## config.mk

```make
export PLATFORM = ihp-sg13g2
export DESIGN_NAME = ext_bus_sequencer_flat
export DESIGN_NICKNAME = d
export VERILOG_FILES = /design/src/rtl/ext_bus_pkg.sv /design/src/rtl/ext_bus_if.sv /design/src/rtl/ext_bus_sequencer_arb.sv /design/src/rtl/ext_bus_sequencer.sv /design/src/flat_wrapper.sv
export SDC_FILE = /design/constraint.sdc
export NUM_CORES = 1
export LEC_CHECK = 0
export CAP_MARGIN = 20
export CORE_AREA = 18 18 166 169
export CTS_CLUSTER_SIZE = 5
export DETAILED_ROUTE_END_ITERATION = 16
export DIE_AREA = 0 0 184 187
export DONT_BUFFER_PORTS = 1
export PLACE_DENSITY = 0.83
export SYNTH_ARGS = -nofsm -noshare
export SYNTH_HDL_FRONTEND = slang
export SYNTH_SLANG_ARGS = --single-unit
```

## constraint.sdc

```tcl
create_clock -name clk -period 1.4 [get_ports clk]
set_input_delay 0.07 -clock clk [delete_from_list [all_inputs] [get_ports clk]]
set_output_delay 0.07 -clock clk [all_outputs]
set_load 0.005 [all_outputs]
```

## src/rtl/ext_bus_pkg.sv

```systemverilog
// ext_bus_sequencer shared types and constants.
// Byte-serial bus phases, pad widths and CMD byte layout.
package ext_bus_pkg;

  localparam int BYTES_PER_WORD = 4;
  localparam int PAD_W          = 8;

  localparam int CMD_WE    = 0;
  localparam int CMD_GRANT = 1;

  localparam logic [PAD_W-1:0] OE_DRIVE   = 8'hFF;
  localparam logic [PAD_W-1:0] OE_RELEASE = 8'h00;

  typedef enum logic [2:0] {
    IDLE,
    ADDR,
    CMD,
    DATA,
    DONE
  } state_e;

  function automatic logic [PAD_W-1:0] word_byte(
    input logic [31:0] w,
    input logic [1:0]  k
  );
    return w[{k, 3'b000} +: PAD_W];
  endfunction

endpackage

```

## src/rtl/ext_bus_if.sv

```systemverilog
// Requester handshake and pad lanes of the external bus sequencer.
// slave = sequencer side, master = core/pad side.
interface ext_bus_if;

  logic        m0_req;
  logic        m0_we;
  logic [31:0] m0_addr;
  logic [31:0] m0_wdata;
  logic        m0_ack;

  logic        m1_req;
  logic        m1_we;
  logic [31:0] m1_addr;
  logic [31:0] m1_wdata;
  logic        m1_ack;

  logic [31:0] rdata;
  logic        busy;

  logic [7:0]  pad_out;
  logic [7:0]  pad_io_out;
  logic [7:0]  pad_io_in;
  logic [7:0]  pad_io_oe;

  modport slave (
    input  m0_req, m0_we, m0_addr, m0_wdata,
    input  m1_req, m1_we, m1_addr, m1_wdata,
    input  pad_io_in,
    output m0_ack, m1_ack, rdata, busy,
    output pad_out, pad_io_out, pad_io_oe
  );

  modport master (
    output m0_req, m0_we, m0_addr, m0_wdata,
    output m1_req, m1_we, m1_addr, m1_wdata,
    output pad_io_in,
    input  m0_ack, m1_ack, rdata, busy,
    input  pad_out, pad_io_out, pad_io_oe
  );

endinterface

```

## src/rtl/ext_bus_sequencer_arb.sv

```systemverilog
// Two-requester round-robin arbiter.
// last_q starts at 1 so port 0 wins the first tie.
module rr_arbiter2 (
  input  logic       clk,
  input  logic       rst,
  input  logic [1:0] req_i,
  input  logic       upd_i,
  output logic       gnt_id_o,
  output logic       any_o
);

  logic last_q, last_d;

  always_comb begin
    any_o = |req_i;
    if (req_i == 2'b11) gnt_id_o = ~last_q;
    else                gnt_id_o = req_i[1];
    last_d = upd_i ? gnt_id_o : last_q;
  end

  always_ff @(posedge clk) begin
    if (rst) last_q <= 1'b1;
    else     last_q <= last_d;
  end

endmodule

```

## src/rtl/ext_bus_sequencer.sv

```systemverilog
// Byte-serial external bus sequencer with two-port round-robin grant.
// Outputs are registered from next-state values for fixed 10-cycle latency.
module ext_bus_sequencer
  import ext_bus_pkg::*;
(
  input  logic     clk,
  input  logic     rst,
  ext_bus_if.slave bus
);

  localparam logic [1:0] LAST_PH = 2'(BYTES_PER_WORD - 1);

  state_e           state_q, state_d;
  logic [1:0]       phase_q, phase_d;
  logic [31:0]      addr_q, addr_d;
  logic [31:0]      wdata_q, wdata_d;
  logic [31:0]      rdata_q, rdata_d;
  logic             we_q, we_d;
  logic             gid_q, gid_d;
  logic [PAD_W-1:0] pad_q, pad_d;
  logic [PAD_W-1:0] io_q, io_d;
  logic [PAD_W-1:0] oe_q, oe_d;
  logic [1:0]       ack_q, ack_d;
  logic             busy_q, busy_d;
  logic             any_req, gnt_id, grant;

  rr_arbiter2 u_arb (
    .clk      (clk),
    .rst      (rst),
    .req_i    ({bus.m1_req, bus.m0_req}),
    .upd_i    (grant),
    .gnt_id_o (gnt_id),
    .any_o    (any_req)
  );

  assign grant = (state_q == IDLE) && any_req;

  always_ff @(posedge clk) begin
    if (rst) begin
      state_q <= IDLE;
      phase_q <= '0;
    end else begin
      state_q <= state_d;
      phase_q <= phase_d;
    end
  end

  always_comb begin
    state_d = state_q;
    phase_d = phase_q;
    unique case (state_q)
      IDLE: if (any_req) begin
        state_d = ADDR;
        phase_d = '0;
      end
      ADDR: if (phase_q == LAST_PH) begin
        state_d = CMD;
        phase_d = '0;
      end else begin
        phase_d = phase_q + 2'd1;
      end
      CMD: begin
        state_d = DATA;
        phase_d = '0;
      end
      DATA: if (phase_q == LAST_PH) begin
        state_d = DONE;
        phase_d = '0;
      end else begin
        phase_d = phase_q + 2'd1;
      end
      DONE:    state_d = IDLE;
      default: state_d = IDLE;
    endcase
  end

  // Transfer context latched on the grant edge; read bytes land LSB first
  always_comb begin
    addr_d  = addr_q;
    wdata_d = wdata_q;
    we_d    = we_q;
    gid_d   = gid_q;
    rdata_d = rdata_q;
    if (grant) begin
      gid_d   = gnt_id;
      we_d    = gnt_id ? bus.m1_we    : bus.m0_we;
      addr_d  = gnt_id ? bus.m1_addr  : bus.m0_addr;
      wdata_d = gnt_id ? bus.m1_wdata : bus.m0_wdata;
    end
    if (state_q == DATA && !we_q)
      rdata_d[{phase_q, 3'b000} +: PAD_W] = bus.pad_io_in;
  end

  always_comb begin
    pad_d  = '0;
    io_d   = '0;
    oe_d   = OE_RELEASE;
    ack_d  = '0;
    busy_d = (state_d != IDLE);
    unique case (state_d)
      ADDR: begin
        pad_d = word_byte(addr_d, phase_d);
        oe_d  = OE_DRIVE;
        io_d  = we_d ? word_byte(wdata_d, phase_d) : '0;
      end
      CMD: begin
        pad_d[CMD_WE]    = we_d;
        pad_d[CMD_GRANT] = gid_d;
      end
      DATA: if (we_d) begin
        oe_d = OE_DRIVE;
        io_d = word_byte(wdata_d, phase_d);
      end
      DONE:    ack_d[gid_d] = 1'b1;
      default: ;
    endcase
  end

  always_ff @(posedge clk) begin
    if (rst) begin
      addr_q  <= '0;
      wdata_q <= '0;
      we_q    <= 1'b0;
      gid_q   <= 1'b0;
      rdata_q <= '0;
      pad_q   <= '0;
      io_q    <= '0;
      oe_q    <= OE_RELEASE;
      ack_q   <= '0;
      busy_q  <= 1'b0;
    end else begin
      addr_q  <= addr_d;
      wdata_q <= wdata_d;
      we_q    <= we_d;
      gid_q   <= gid_d;
      rdata_q <= rdata_d;
      pad_q   <= pad_d;
      io_q    <= io_d;
      oe_q    <= oe_d;
      ack_q   <= ack_d;
      busy_q  <= busy_d;
    end
  end

  assign bus.m0_ack     = ack_q[0];
  assign bus.m1_ack     = ack_q[1];
  assign bus.rdata      = rdata_q;
  assign bus.busy       = busy_q;
  assign bus.pad_out    = pad_q;
  assign bus.pad_io_out = io_q;
  assign bus.pad_io_oe  = oe_q;

endmodule
```

## src/flat_wrapper.sv

```systemverilog
// flat-port wrapper written by rule: the top's interface ports become plain ports
module ext_bus_sequencer_flat import ext_bus_pkg::*;
  (clk, rst, bus_m0_req, bus_m0_we, bus_m0_addr, bus_m0_wdata, bus_m1_req, bus_m1_we, bus_m1_addr, bus_m1_wdata, bus_pad_io_in, bus_m0_ack, bus_m1_ack, bus_rdata, bus_busy, bus_pad_out, bus_pad_io_out, bus_pad_io_oe);
  ext_bus_if bus_i ();
  input  logic clk;
  input  logic rst;
  input wire logic [$bits(bus_i.m0_req)-1:0] bus_m0_req;
  input wire logic [$bits(bus_i.m0_we)-1:0] bus_m0_we;
  input wire logic [$bits(bus_i.m0_addr)-1:0] bus_m0_addr;
  input wire logic [$bits(bus_i.m0_wdata)-1:0] bus_m0_wdata;
  input wire logic [$bits(bus_i.m1_req)-1:0] bus_m1_req;
  input wire logic [$bits(bus_i.m1_we)-1:0] bus_m1_we;
  input wire logic [$bits(bus_i.m1_addr)-1:0] bus_m1_addr;
  input wire logic [$bits(bus_i.m1_wdata)-1:0] bus_m1_wdata;
  input wire logic [$bits(bus_i.pad_io_in)-1:0] bus_pad_io_in;
  output wire logic [$bits(bus_i.m0_ack)-1:0] bus_m0_ack;
  output wire logic [$bits(bus_i.m1_ack)-1:0] bus_m1_ack;
  output wire logic [$bits(bus_i.rdata)-1:0] bus_rdata;
  output wire logic [$bits(bus_i.busy)-1:0] bus_busy;
  output wire logic [$bits(bus_i.pad_out)-1:0] bus_pad_out;
  output wire logic [$bits(bus_i.pad_io_out)-1:0] bus_pad_io_out;
  output wire logic [$bits(bus_i.pad_io_oe)-1:0] bus_pad_io_oe;
  assign bus_i.m0_req = bus_m0_req;
  assign bus_i.m0_we = bus_m0_we;
  assign bus_i.m0_addr = bus_m0_addr;
  assign bus_i.m0_wdata = bus_m0_wdata;
  assign bus_i.m1_req = bus_m1_req;
  assign bus_i.m1_we = bus_m1_we;
  assign bus_i.m1_addr = bus_m1_addr;
  assign bus_i.m1_wdata = bus_m1_wdata;
  assign bus_i.pad_io_in = bus_pad_io_in;
  assign bus_m0_ack = bus_i.m0_ack;
  assign bus_m1_ack = bus_i.m1_ack;
  assign bus_rdata = bus_i.rdata;
  assign bus_busy = bus_i.busy;
  assign bus_pad_out = bus_i.pad_out;
  assign bus_pad_io_out = bus_i.pad_io_out;
  assign bus_pad_io_oe = bus_i.pad_io_oe;
  ext_bus_sequencer u_core (.clk(clk), .rst(rst), .bus(bus_i));
endmodule
```

==> results.sh, run 1 <==
export IMPL_cp_arrival_ns=1.60
export IMPL_grt_pass1_wl_microns=39900
export IMPL_grt_overflow=0
export IMPL_drt_metal2_wl_microns=17900
export IMPL_syn_avg_cell_area_sq_um=17.6
export IMPL_finalSetupTns_ns=0
export IMPL_whs_ns=-0.00700
export IMPL_whs_endpoint="u_core.wdata_q[4]"
export IMPL_worstSetupPathType="reg -> reg"
export IMPL_synthMuxAreaShare=0.143
export IMPL_cts_tree="built"
export IMPL_grt_usage=0.104
export IMPL_wl_per_cell_microns=33.4
export IMPL_drv_fanout=2
export IMPL_synth_comb_area_leader="simple AND/OR/NAND/NOR gates"
export IMPL_cpMostUsedCell="buf_8"
export IMPL_die_w_microns=184
export IMPL_leakagePower_nw=494
export IMPL_fin_crit_sh=0.997
export IMPL_std_cell_rows=39
export IMPL_clk_pin_slew_worst_paths_ns=0.03
export IMPL_r2r_start="u_core.u_arb.last_q"
export IMPL_clock_sinks=124
export IMPL_totalPowerFinal_mw=11.3
export IMPL_syn_area_sq_um=12000
export IMPL_antenna_found_initial=0
export IMPL_register_area_sq_um=6080
export IMPL_status="finished, violations left"
export IMPL_post_place_ws_ns=-0.133
export IMPL_peakVddDrop_uv=4950
export IMPL_drc=0
export IMPL_ys_warn_count=1
export IMPL_numPortBuffers=0
export IMPL_multiInputGateArea_sq_um=5180
export IMPL_cts_max_level=5
export IMPL_clk_latency_ns=0.37
export IMPL_r2r_end="u_core.addr_q[19]"
export IMPL_via_count=6349
export IMPL_post_route_min_period_ns=1.40
export IMPL_r2r_worst_path_cells=9
export IMPL_synth_compound_area_share=0.0712
export IMPL_grt_pass1_vias=5478
export IMPL_area_delta_synth_final_pct=38.7
export IMPL_crit_slowest_cell="dfrbpq_1"
export IMPL_hold_viol_final=1
export IMPL_ant_nets=0
export IMPL_cts_root_buffer="buf_8"
export IMPL_place_gp_congestion=0.570
export IMPL_grtUsagemetal2=0.274
export IMPL_hpwl_microns=20100
export IMPL_diodes=0
export IMPL_maxSlewViolCount=0
export IMPL_utilization=0.763
export IMPL_design_portCount=201
export IMPL_hold_depth=3
export IMPL_cp_end_kind="flop"
export IMPL_power_density_nw_per_um2=681
export IMPL_cp_cell_sequence="nand2_2 -> and2_2 -> buf_8 -> buf_8 -> buf_1 -> buf_2 -> mux2_1 -> nor2_1 -> nor3_1"
export IMPL_max_clock_path_buffers=3
export IMPL_crit_fanout=8
export IMPL_critPathLaunchType="flop"
export IMPL_synthCells=678
export IMPL_violations="negative hold slack, max-fanout violations"
export IMPL_drt_total_wl_microns=33400
export IMPL_grt_metal3_usage=0.153
export IMPL_grt_max_degree=108
export IMPL_firstDrtPassIters=4
export IMPL_initial_core_util=0.550
export IMPL_busiest_layer="Metal2"
export IMPL_synth_simple_area_share=0.215
export IMPL_drive_above_1_share=0.0950
export IMPL_setup_slack_ns=0.00450
export IMPL_hold_class="in -> reg"
export IMPL_numCtsBuffers=49
export IMPL_synthXorXnorAreaFrac=0.00121
export IMPL_cp_slowest_stage_delay_ns=0.20
export IMPL_fmax_mhz=717
export IMPL_core_region_area_sq_um=21700
export IMPL_r2r_slack_ns=0.005
export IMPL_ys_seq_area_frac=0.508
export IMPL_yosysUniqueCellTypes=34
export IMPL_vias_per_cell=6.35
export IMPL_dr_first_iter_drc_count=513
export IMPL_use_metal4=0.00493
export IMPL_nWellTaps=0
export IMPL_worst_pin_slew_ns=0.231
export IMPL_wl_metal4_microns=2790
export IMPL_route_metal3_wl_microns=12700
export IMPL_maxSlewHeadroom=0.908
export IMPL_die_area_sq_um=34400
export IMPL_nNetsFinal=1140
export IMPL_cp_data_required_time_ns=1.60
export IMPL_synth_seq_cells=124
export IMPL_maxCapViolations=0
export IMPL_nFillCells=745
export IMPL_finClkSkew_ns=0.00842
export IMPL_setup_viol=0
export IMPL_hold_start="bus_m1_wdata[4]"
export IMPL_die_y_microns=187
worst max-delay path by stage:
stage                              from                  endpoint  slack [ns]  depth (start not counted)
finish              u_core.u_arb.last_q         u_core.addr_q[19]       0.005                          9
global route        u_core.u_arb.last_q         u_core.addr_q[19]       -0.12                          9
CTS                   u_core.state_q[2]  u_core.bus.pad_io_out[6]       0.009                          9
detailed placement  u_core.u_arb.last_q  u_core.bus.pad_io_out[6]       -0.13                         10
global placement      u_core.state_q[1]     u_core.bus.pad_out[0]       0.005                          7
floorplan             u_core.state_q[0]  u_core.bus.pad_io_out[7]        0.12                          8
state kept, by name (all words and copies together) (netlist names), 2 cells and up:
name	count
u_core.wdata_q	32
u_core.bus.rdata	32
u_core.bus.pad_out	8
u_core.addr_q	32
u_core.bus.pad_io_out	8
u_core.state_q	3
u_core.phase_q	2
u_core.ack_q	2
cells in the final DEF (no fill, tap or decap), types with 8 or more instances in the layout:
cell type      netlist  final
inv_1               17     21
buf_8                3     40
a21oi_1             46     45
dfrbpq_1           124    122
dlygate4sd3_1        0    118
and2_1              17     15
nor2_1             116    116
buf_16               1     17
nand2_1             55     53
a22oi_1              8      8
tiehi                1    124
nor2b_1             23     23
buf_4               12      8
buf_1               32     63
o21ai_1             17     17
mux4_1              11     11
nand2b_1            14     13
nor3_1              50     49
mux2_1              71     70
buf_2               13     10
critical path: cells and delay by family, from the launching register on:
kind          cells  cell delay [ns]
simple gates      4             0.42
buf+inv           4             0.44
mux               1             0.17
flops             1             0.20
cell type report:
cell class	instances	share of cell area
Sequential cell	124	0.367
Clock inverter	4	0.00131
Tie cell	124	0.0543
Clock buffer	49	0.0907
Timing Repair Buffer	207	0.169
Multi-Input combinational cell	475	0.313
Inverter	17	0.00558
per-layer routing:
| metal | vias to the layer above | part of all wire |
|---|---|---|
| Metal1 | 2935 | - |
| Metal2 | 3030 | 0.54 |
| Metal3 | 382 | 0.38 |
| Metal4 | 2 | 0.084 |
| Metal5 | - | 0.000060 |
synth_stat cells:
cell	instances	area (sq um)
nand3_1	6	54.4
a21oi_2	1	14.5
mux2_1	71	1290
a21oi_1	46	417
a221oi_1	7	102
nand2b_1	14	127
nor2_1	116	842
buf_1	32	232
nand2_2	1	10.9
o21ai_1	17	154
nor4_2	3	65.3
and2_1	17	154
nor3_2	1	16.3
buf_16	1	45.4
nor4_1	8	87.1
nand2_1	55	399
buf_4	12	174
tiehi	1	7.26
buf_8	3	70.8
or2_1	4	36.3
a22oi_1	8	86.8
nor2b_1	23	209
nor2b_2	1	12.7
a21o_1	6	76.2
nand3b_1	2	25.4
and3_1	2	25.4
buf_2	13	118
mux4_1	11	419
nor3_1	50	454
dfrbpq_1	124	6070
nor2_2	1	10.9
inv_1	17	92.5
or3_1	3	38.1
xor2_1	1	14.5
kinds of logic (layout without fill, tap and decap cells):
logic type | Yosys count | count (layout)
buffers and inverters | 78 | 277
XOR/XNOR | 1 | 1
flip-flops | 124 | 124
multiplexers | 82 | 82
AND/OR/NAND/NOR | 307 | 307
other | 1 | 124
AO/OA/AOI/OAI | 85 | 85
metrics by stage:
step | cell area (sq um) | std cells | hold WS [ns]
after detailed placement | 12900 | 816 | 0.178
final | 16600 | 1000 | -0.00700
after CTS | 14700 | 885 | -0.191
after global routing | 16600 | 1000 | -0.000368
after global placement | 12900 | 814 | 0.164
after floorplan | 12800 | 801 | 0.176
repair_timing:
action                     in CTS  in global routing
hold buffers                   13                106
hold endpoints to repair      108                101
setup buffers                   3                  9
setup endpoints to repair      16                 49
pin swaps                       1                  5
gates cloned                    0                  0
resized for setup               7                 20
report_power, final:
part / total, mW / internal [mW] / switching, mW
Combinational: 1.26 / 0.675 / 0.589
Clock: 4.82 / 3.39 / 1.43
Sequential: 5.22 / 5.10 / 0.112
Total: 11.3 / 9.17 / 2.13
No activity file was read; power rests on OpenSTA's default activity.
==> inputs of run 2 (changes only) <==
--- a/config.mk
+++ b/config.mk
@@ -6,12 +6,12 @@
 export NUM_CORES = 1
 export LEC_CHECK = 0
 export CAP_MARGIN = 20
-export CORE_AREA = 18 18 166 169
+export CORE_AREA = 18 18 161 164
 export CTS_CLUSTER_SIZE = 5
 export DETAILED_ROUTE_END_ITERATION = 16
-export DIE_AREA = 0 0 184 187
+export DIE_AREA = 0 0 179 182
 export DONT_BUFFER_PORTS = 1
-export PLACE_DENSITY = 0.83
+export PLACE_DENSITY = 0.85
 export SYNTH_ARGS = -nofsm -noshare
 export SYNTH_HDL_FRONTEND = slang
 export SYNTH_SLANG_ARGS = --single-unit
==> constraint.sdc (replaced) <==
create_clock -name clk -period 1.3 [get_ports clk]
set_input_delay 0.065 -clock clk [delete_from_list [all_inputs] [get_ports clk]]
set_output_delay 0.065 -clock clk [all_outputs]
set_load 0.005 [all_outputs]
==> results.sh, run 2 (same netlist as run 1, synthesis figures left out) <==
export IMPL_status="finished, violations left"
export IMPL_violations="negative hold slack, max-fanout violations, negative setup slack"
export IMPL_drt_total_wl_microns=35300
export IMPL_numPortBuffers=0
export IMPL_combPwrFrac=0.123
export IMPL_route_metal3_wl_microns=13400
export IMPL_via_count=6625
export IMPL_critPathLaunchType="flop"
export IMPL_cpLargestDelayFamily="simple AND/OR/NAND/NOR gates"
export IMPL_cts_root_buffer="buf_8"
export IMPL_drc=0
export IMPL_maxSlewHeadroom=0.782
export IMPL_crit_fanout=5
export IMPL_power_switching_mw=2.36
export IMPL_max_clock_path_buffers=3
export IMPL_hpwl_microns=19700
export IMPL_numCtsBuffers=49
export IMPL_p_sw_frac=0.191
export IMPL_place_gp_congestion=0.586
export IMPL_cts_max_level=5
export IMPL_finClkSkew_ns=0.00536
export IMPL_initial_core_util=0.584
export IMPL_die_w_microns=179
export IMPL_grt_overflow=0
export IMPL_die_y_microns=182
export IMPL_post_route_min_period_ns=1.37
export IMPL_cp_slowest_stage_delay_ns=0.21
export IMPL_drv_fanout=3
export IMPL_cp_arrival_ns=1.58
export IMPL_worstSetupPathType="reg -> reg"
export IMPL_clk_latency_ns=0.36
export IMPL_cp_end_kind="flop"
export IMPL_peakVddDrop_uv=12400
export IMPL_hold_viol_final=11
export IMPL_diodes=0
export IMPL_design_portCount=201
export IMPL_std_cell_rows=38
export IMPL_nNetsFinal=1157
export IMPL_vias_per_cell=6.51
export IMPL_internal_power_mw=9.97
export IMPL_rsz0062_at_grt="yes"
export IMPL_cpMostUsedCell="buf_8"
export IMPL_cp_num_buf_inv=3
export IMPL_nWellTaps=0
export IMPL_cp_cell_sequence="nor4_2 -> or2_1 -> a22oi_1 -> buf_8 -> buf_16 -> buf_8 -> mux4_1 -> nor2b_1"
export IMPL_maxSlewViolCount=0
export IMPL_crit_slowest_cell="dfrbpq_2"
export IMPL_clk_pin_slew_worst_paths_ns=0.03
export IMPL_grt_pass1_wl_microns=40900
export IMPL_maxCapViolations=0
export IMPL_dr_first_iter_drc_count=658
export IMPL_cts_tree="built"
export IMPL_area_delta_synth_final_pct=43.4
export IMPL_final_cell_mix="124 x tiehi, 119 x dfrbpq_1, 115 x dlygate4sd3_1"
export IMPL_worst_pin_slew_ns=0.546
export IMPL_setup_viol=12
export IMPL_grt_pass1_vias=5687
export IMPL_pwr_share_seq=0.456
export IMPL_firstDrtPassIters=5
export IMPL_clock_sinks=124
export IMPL_cp_data_required_time_ns=1.52
export IMPL_final_common_cell="tiehi"
export IMPL_whs_ns=-0.113
export IMPL_grt_usage=0.111
export IMPL_wl_metal4_microns=3370
export IMPL_ant_nets=0
export IMPL_fin_crit_sh=1.05
export IMPL_power_density_nw_per_um2=719
export IMPL_antenna_found_initial=0
export IMPL_core_region_area_sq_um=20500
export IMPL_grt_max_degree=108
export IMPL_die_area_sq_um=32600
export IMPL_leakagePower_nw=398
export IMPL_pwr_share_clk=0.422
export IMPL_nFillCells=582
export IMPL_fmax_mhz=731
export IMPL_post_place_ws_ns=-0.101
export IMPL_drive_above_1_share=0.133
export IMPL_hold_class="in -> reg"
export IMPL_totalPowerFinal_mw=12.3
export IMPL_wl_per_cell_microns=34.7
export IMPL_drt_metal2_wl_microns=18500
export IMPL_setup_slack_ns=-0.0680
-- run 2: cell types whose count changed in the layout (fill, tap and decap cells not counted), sizes merged --
cell         previous run  this run
dlygate4sd3           118       115
buf                   138       158
-- run 2: path summary, 6_finish.rpt --
path                                            from                  endpoint  slack (ns)  cells past startpoint
worst max-delay path               u_core.state_q[0]  u_core.bus.pad_io_out[0]       -0.07                      8
worst min register to register  u_core.bus.rdata[17]      u_core.bus.rdata[17]        0.31                      2
worst max register to register     u_core.state_q[0]  u_core.bus.pad_io_out[0]       -0.07                      8
worst min-delay path                             rst         u_core.state_q[2]       -0.11                      3
-- run 2: cell type report --
cell class                      count  area (sq um)  share of cell area
Clock buffer                       49          1500              0.0877
Timing Repair Buffer              224          3300               0.193
Tie cell                          124           900              0.0525
Clock inverter                      4          21.8             0.00127
Inverter                           17          94.3             0.00550
Sequential cell                   124          6080               0.355
Multi-Input combinational cell    475          5240               0.306
-- run 2: power groups by stage --
stage | combinational (mW) | clock [mW] | sequential (mW)
6_report | 1.51 | 5.20 | 5.62
5_1_grt | 1.61 | 5.39 | 5.63
4_1_cts | 1.09 | 5.12 | 5.61
3_5_place_dp | 1.02 | 0 | 5.64
3_3_place_gp | 0.977 | 0 | 5.63
2_1_floorplan | 0.809 | 0 | 5.59
-- run 2: tightest hold or removal path, stage by stage --
cell and delay (ns):
nor3_1 0.03, nand2_1 0.07, inv_1 0.04
-- run 2: timing repair --
| action | 4_1_cts | 5_1_grt |
|---|---|---|
| endpoints found under the hold margin | 107 | 103 |
| hold buffers | 11 | 107 |
| pin swaps | 3 | 17 |
| setup buffers | 4 | 15 |
| resized for setup | 20 | 43 |
| setup endpoints to repair | 30 | 70 |
-- run 2: layer usage --
metal	up-vias	global-route usage	share of wire
Metal5	-	0	0.00034
Metal4	4	0.00420	0.095
Metal3	453	0.164	0.38
Metal2	3203	0.288	0.52
Metal1	2965	-	-
-- run 2: metrics by stage --
step	std cells	cell area, sq um	hold slack [ns]	TNS (ns)	util
after CTS	896	15000	-0.207	0	0.731
after global routing	1017	17100	-0.101	-2.51	0.837
after global placement	827	13100	0.175	-0.238	0.640
final	1017	17100	-0.113	-0.246	0.837
after detailed placement	828	13100	0.176	-1.10	0.640
after floorplan	801	12800	0.171	0	-
==> inputs of run 3 (changes only) <==
--- a/config.mk
+++ b/config.mk
@@ -11,6 +11,7 @@
 export DETAILED_ROUTE_END_ITERATION = 16
 export DIE_AREA = 0 0 179 182
 export DONT_BUFFER_PORTS = 1
+export HOLD_SLACK_MARGIN = 0.03
 export PLACE_DENSITY = 0.85
 export SYNTH_ARGS = -nofsm -noshare
 export SYNTH_HDL_FRONTEND = slang
==> results.sh, run 3 (same netlist as run 1, synthesis figures left out) <==
export IMPL_grt_pass1_wl_microns=41000
export IMPL_firstDrtPassIters=5
export IMPL_critPathLaunchType="flop"
export IMPL_die_w_microns=179
export IMPL_maxSlewViolCount=0
export IMPL_worst_pin_slew_ns=0.234
export IMPL_hold_viol_final=11
export IMPL_cpMostUsedCell="buf_16"
export IMPL_cp_end_kind="flop"
export IMPL_drv_fanout=2
export IMPL_clock_sinks=124
export IMPL_power_density_nw_per_um2=719
export IMPL_fin_crit_sh=1.06
export IMPL_clk_latency_ns=0.37
export IMPL_numPortBuffers=0
export IMPL_cts_tree="built"
export IMPL_peakVddDrop_uv=18400
export IMPL_whs_ns=-0.112
export IMPL_leakagePower_nw=394
export IMPL_die_area_sq_um=32600
export IMPL_r2r_start="u_core.u_arb.last_q"
export IMPL_cp_arrival_ns=1.59
export IMPL_numCtsBuffers=49
export IMPL_rsz0062_at_grt="yes"
export IMPL_drc=0
export IMPL_core_region_area_sq_um=20500
export IMPL_std_cell_rows=38
export IMPL_crit_fanout=8
export IMPL_antenna_found_initial=0
export IMPL_initial_core_util=0.584
export IMPL_grt_max_degree=108
export IMPL_final_cell_mix="124 x tiehi, 119 x dfrbpq_1, 117 x dlygate4sd3_1"
export IMPL_post_route_min_period_ns=1.38
export IMPL_clk_pin_slew_worst_paths_ns=0.03
export IMPL_finClkSkew_ns=0.00612
export IMPL_dr_first_iter_drc_count=591
export IMPL_worstSetupPathType="reg -> reg"
export IMPL_hpwl_microns=19700
export IMPL_maxCapViolations=0
export IMPL_utilization=0.839
export IMPL_die_y_microns=182
export IMPL_design_portCount=201
export IMPL_vias_per_cell=6.58
export IMPL_hold_start="rst"
export IMPL_via_count=6707
export IMPL_hold_depth=3
export IMPL_diodes=0
export IMPL_whs_endpoint="u_core.state_q[2]"
export IMPL_cp_slowest_stage_delay_ns=0.23
export IMPL_cts_root_buffer="buf_8"
export IMPL_r2r_worst_path_cells=9
export IMPL_grt_usage=0.111
export IMPL_violations="negative hold slack, max-fanout violations, negative setup slack"
export IMPL_cp_cell_sequence="nand2_2 -> and2_2 -> buf_8 -> buf_16 -> buf_16 -> mux2_1 -> mux4_1 -> inv_2 -> a221oi_1"
export IMPL_max_clock_path_buffers=3
export IMPL_r2r_slack_ns=-0.08
export IMPL_ant_nets=0
export IMPL_area_delta_synth_final_pct=43.7
export IMPL_wl_per_cell_microns=35.7
export IMPL_crit_slowest_cell="mux4_1"
export IMPL_setup_viol=11
export IMPL_r2r_end="u_core.bus.pad_io_out[7]"
export IMPL_grt_pass1_vias=5695
export IMPL_setup_slack_ns=-0.0765
export IMPL_drt_total_wl_microns=36400
export IMPL_maxSlewHeadroom=0.907
export IMPL_status="finished, violations left"
export IMPL_place_gp_congestion=0.586
export IMPL_cts_max_level=5
export IMPL_hold_class="in -> reg"
export IMPL_grt_overflow=0
export IMPL_cp_data_required_time_ns=1.52
export IMPL_final_common_cell="tiehi"
export IMPL_nNetsFinal=1159
export IMPL_drive_above_1_share=0.132
export IMPL_post_place_ws_ns=-0.101
export IMPL_fmax_mhz=726
export IMPL_nWellTaps=0
-- run 3: worst max path at each step --
stage / start / end / depth (start not counted)
detailed placement: u_core.u_arb.last_q / u_core.wdata_q[28] / 10
finish: u_core.u_arb.last_q / u_core.bus.pad_io_out[7] / 9
floorplan: u_core.state_q[0] / u_core.bus.pad_io_out[7] / 8
global placement: u_core.state_q[2] / u_core.bus.pad_io_out[5] / 8
global route: u_core.phase_q[0] / u_core.bus.pad_io_out[2] / 8
CTS: u_core.state_q[2] / u_core.bus.pad_io_out[5] / 8
-- run 3: metal layers --
layer / GRT usage / vias to the layer above / wire length [microns]
Metal4: 0.00420 / 11 / 3650
Metal5: 0 / - / 51
Metal2: 0.288 / 3245 / 18800
Metal1: - / 2963 / -
Metal3: 0.164 / 488 / 13900
-- run 3: power breakdown --
part	switching, mW	internal [mW]	total [mW]
Combinational	0.711	0.826	1.54
Clock	1.54	3.65	5.19
Sequential	0.122	5.50	5.62
-- run 3: per-stage QoR --
step                power [mW]  instance area (sq um)  cells  TNS (ns)  hold WS, ns
floorplan                 6.40                  12800    801         0        0.171
global placement          6.61                  13100    827    -0.238        0.175
detailed placement        6.66                  13100    828     -1.10        0.176
CTS                       11.8                  15000    897         0       -0.207
global route              12.6                  17200   1019     -1.84       -0.102
finish                    12.3                  17200   1019    -0.241       -0.112
-- run 3: worst max-delay path: cells and delay by family (launching register included) --
kind	cells	cell delay, ns
buffers and inverters	4	0.30
AO/OA/AOI/OAI	1	0.13
AND/OR/NAND/NOR	2	0.20
multiplexers	2	0.40
flip-flops	1	0.19
-- run 3: timing repair --
action,4_1_cts,5_1_grt
endpoints found under the setup margin,30,70
pin swaps,3,17
hold buffers,12,108
endpoints found under the hold margin,108,103
gates cloned,0,0
setup buffers,4,15
resized for setup,20,43
-- run 3: layout make-up --
cell class,count,area [sq um]
repair buffers,226,3330
clock buffers,49,1500
inverters,17,94.3
clock inverters,4,21.8
flip-flops and latches,124,6080
multi-input cells,475,5240
fillers,589,3300
tie cells,124,900
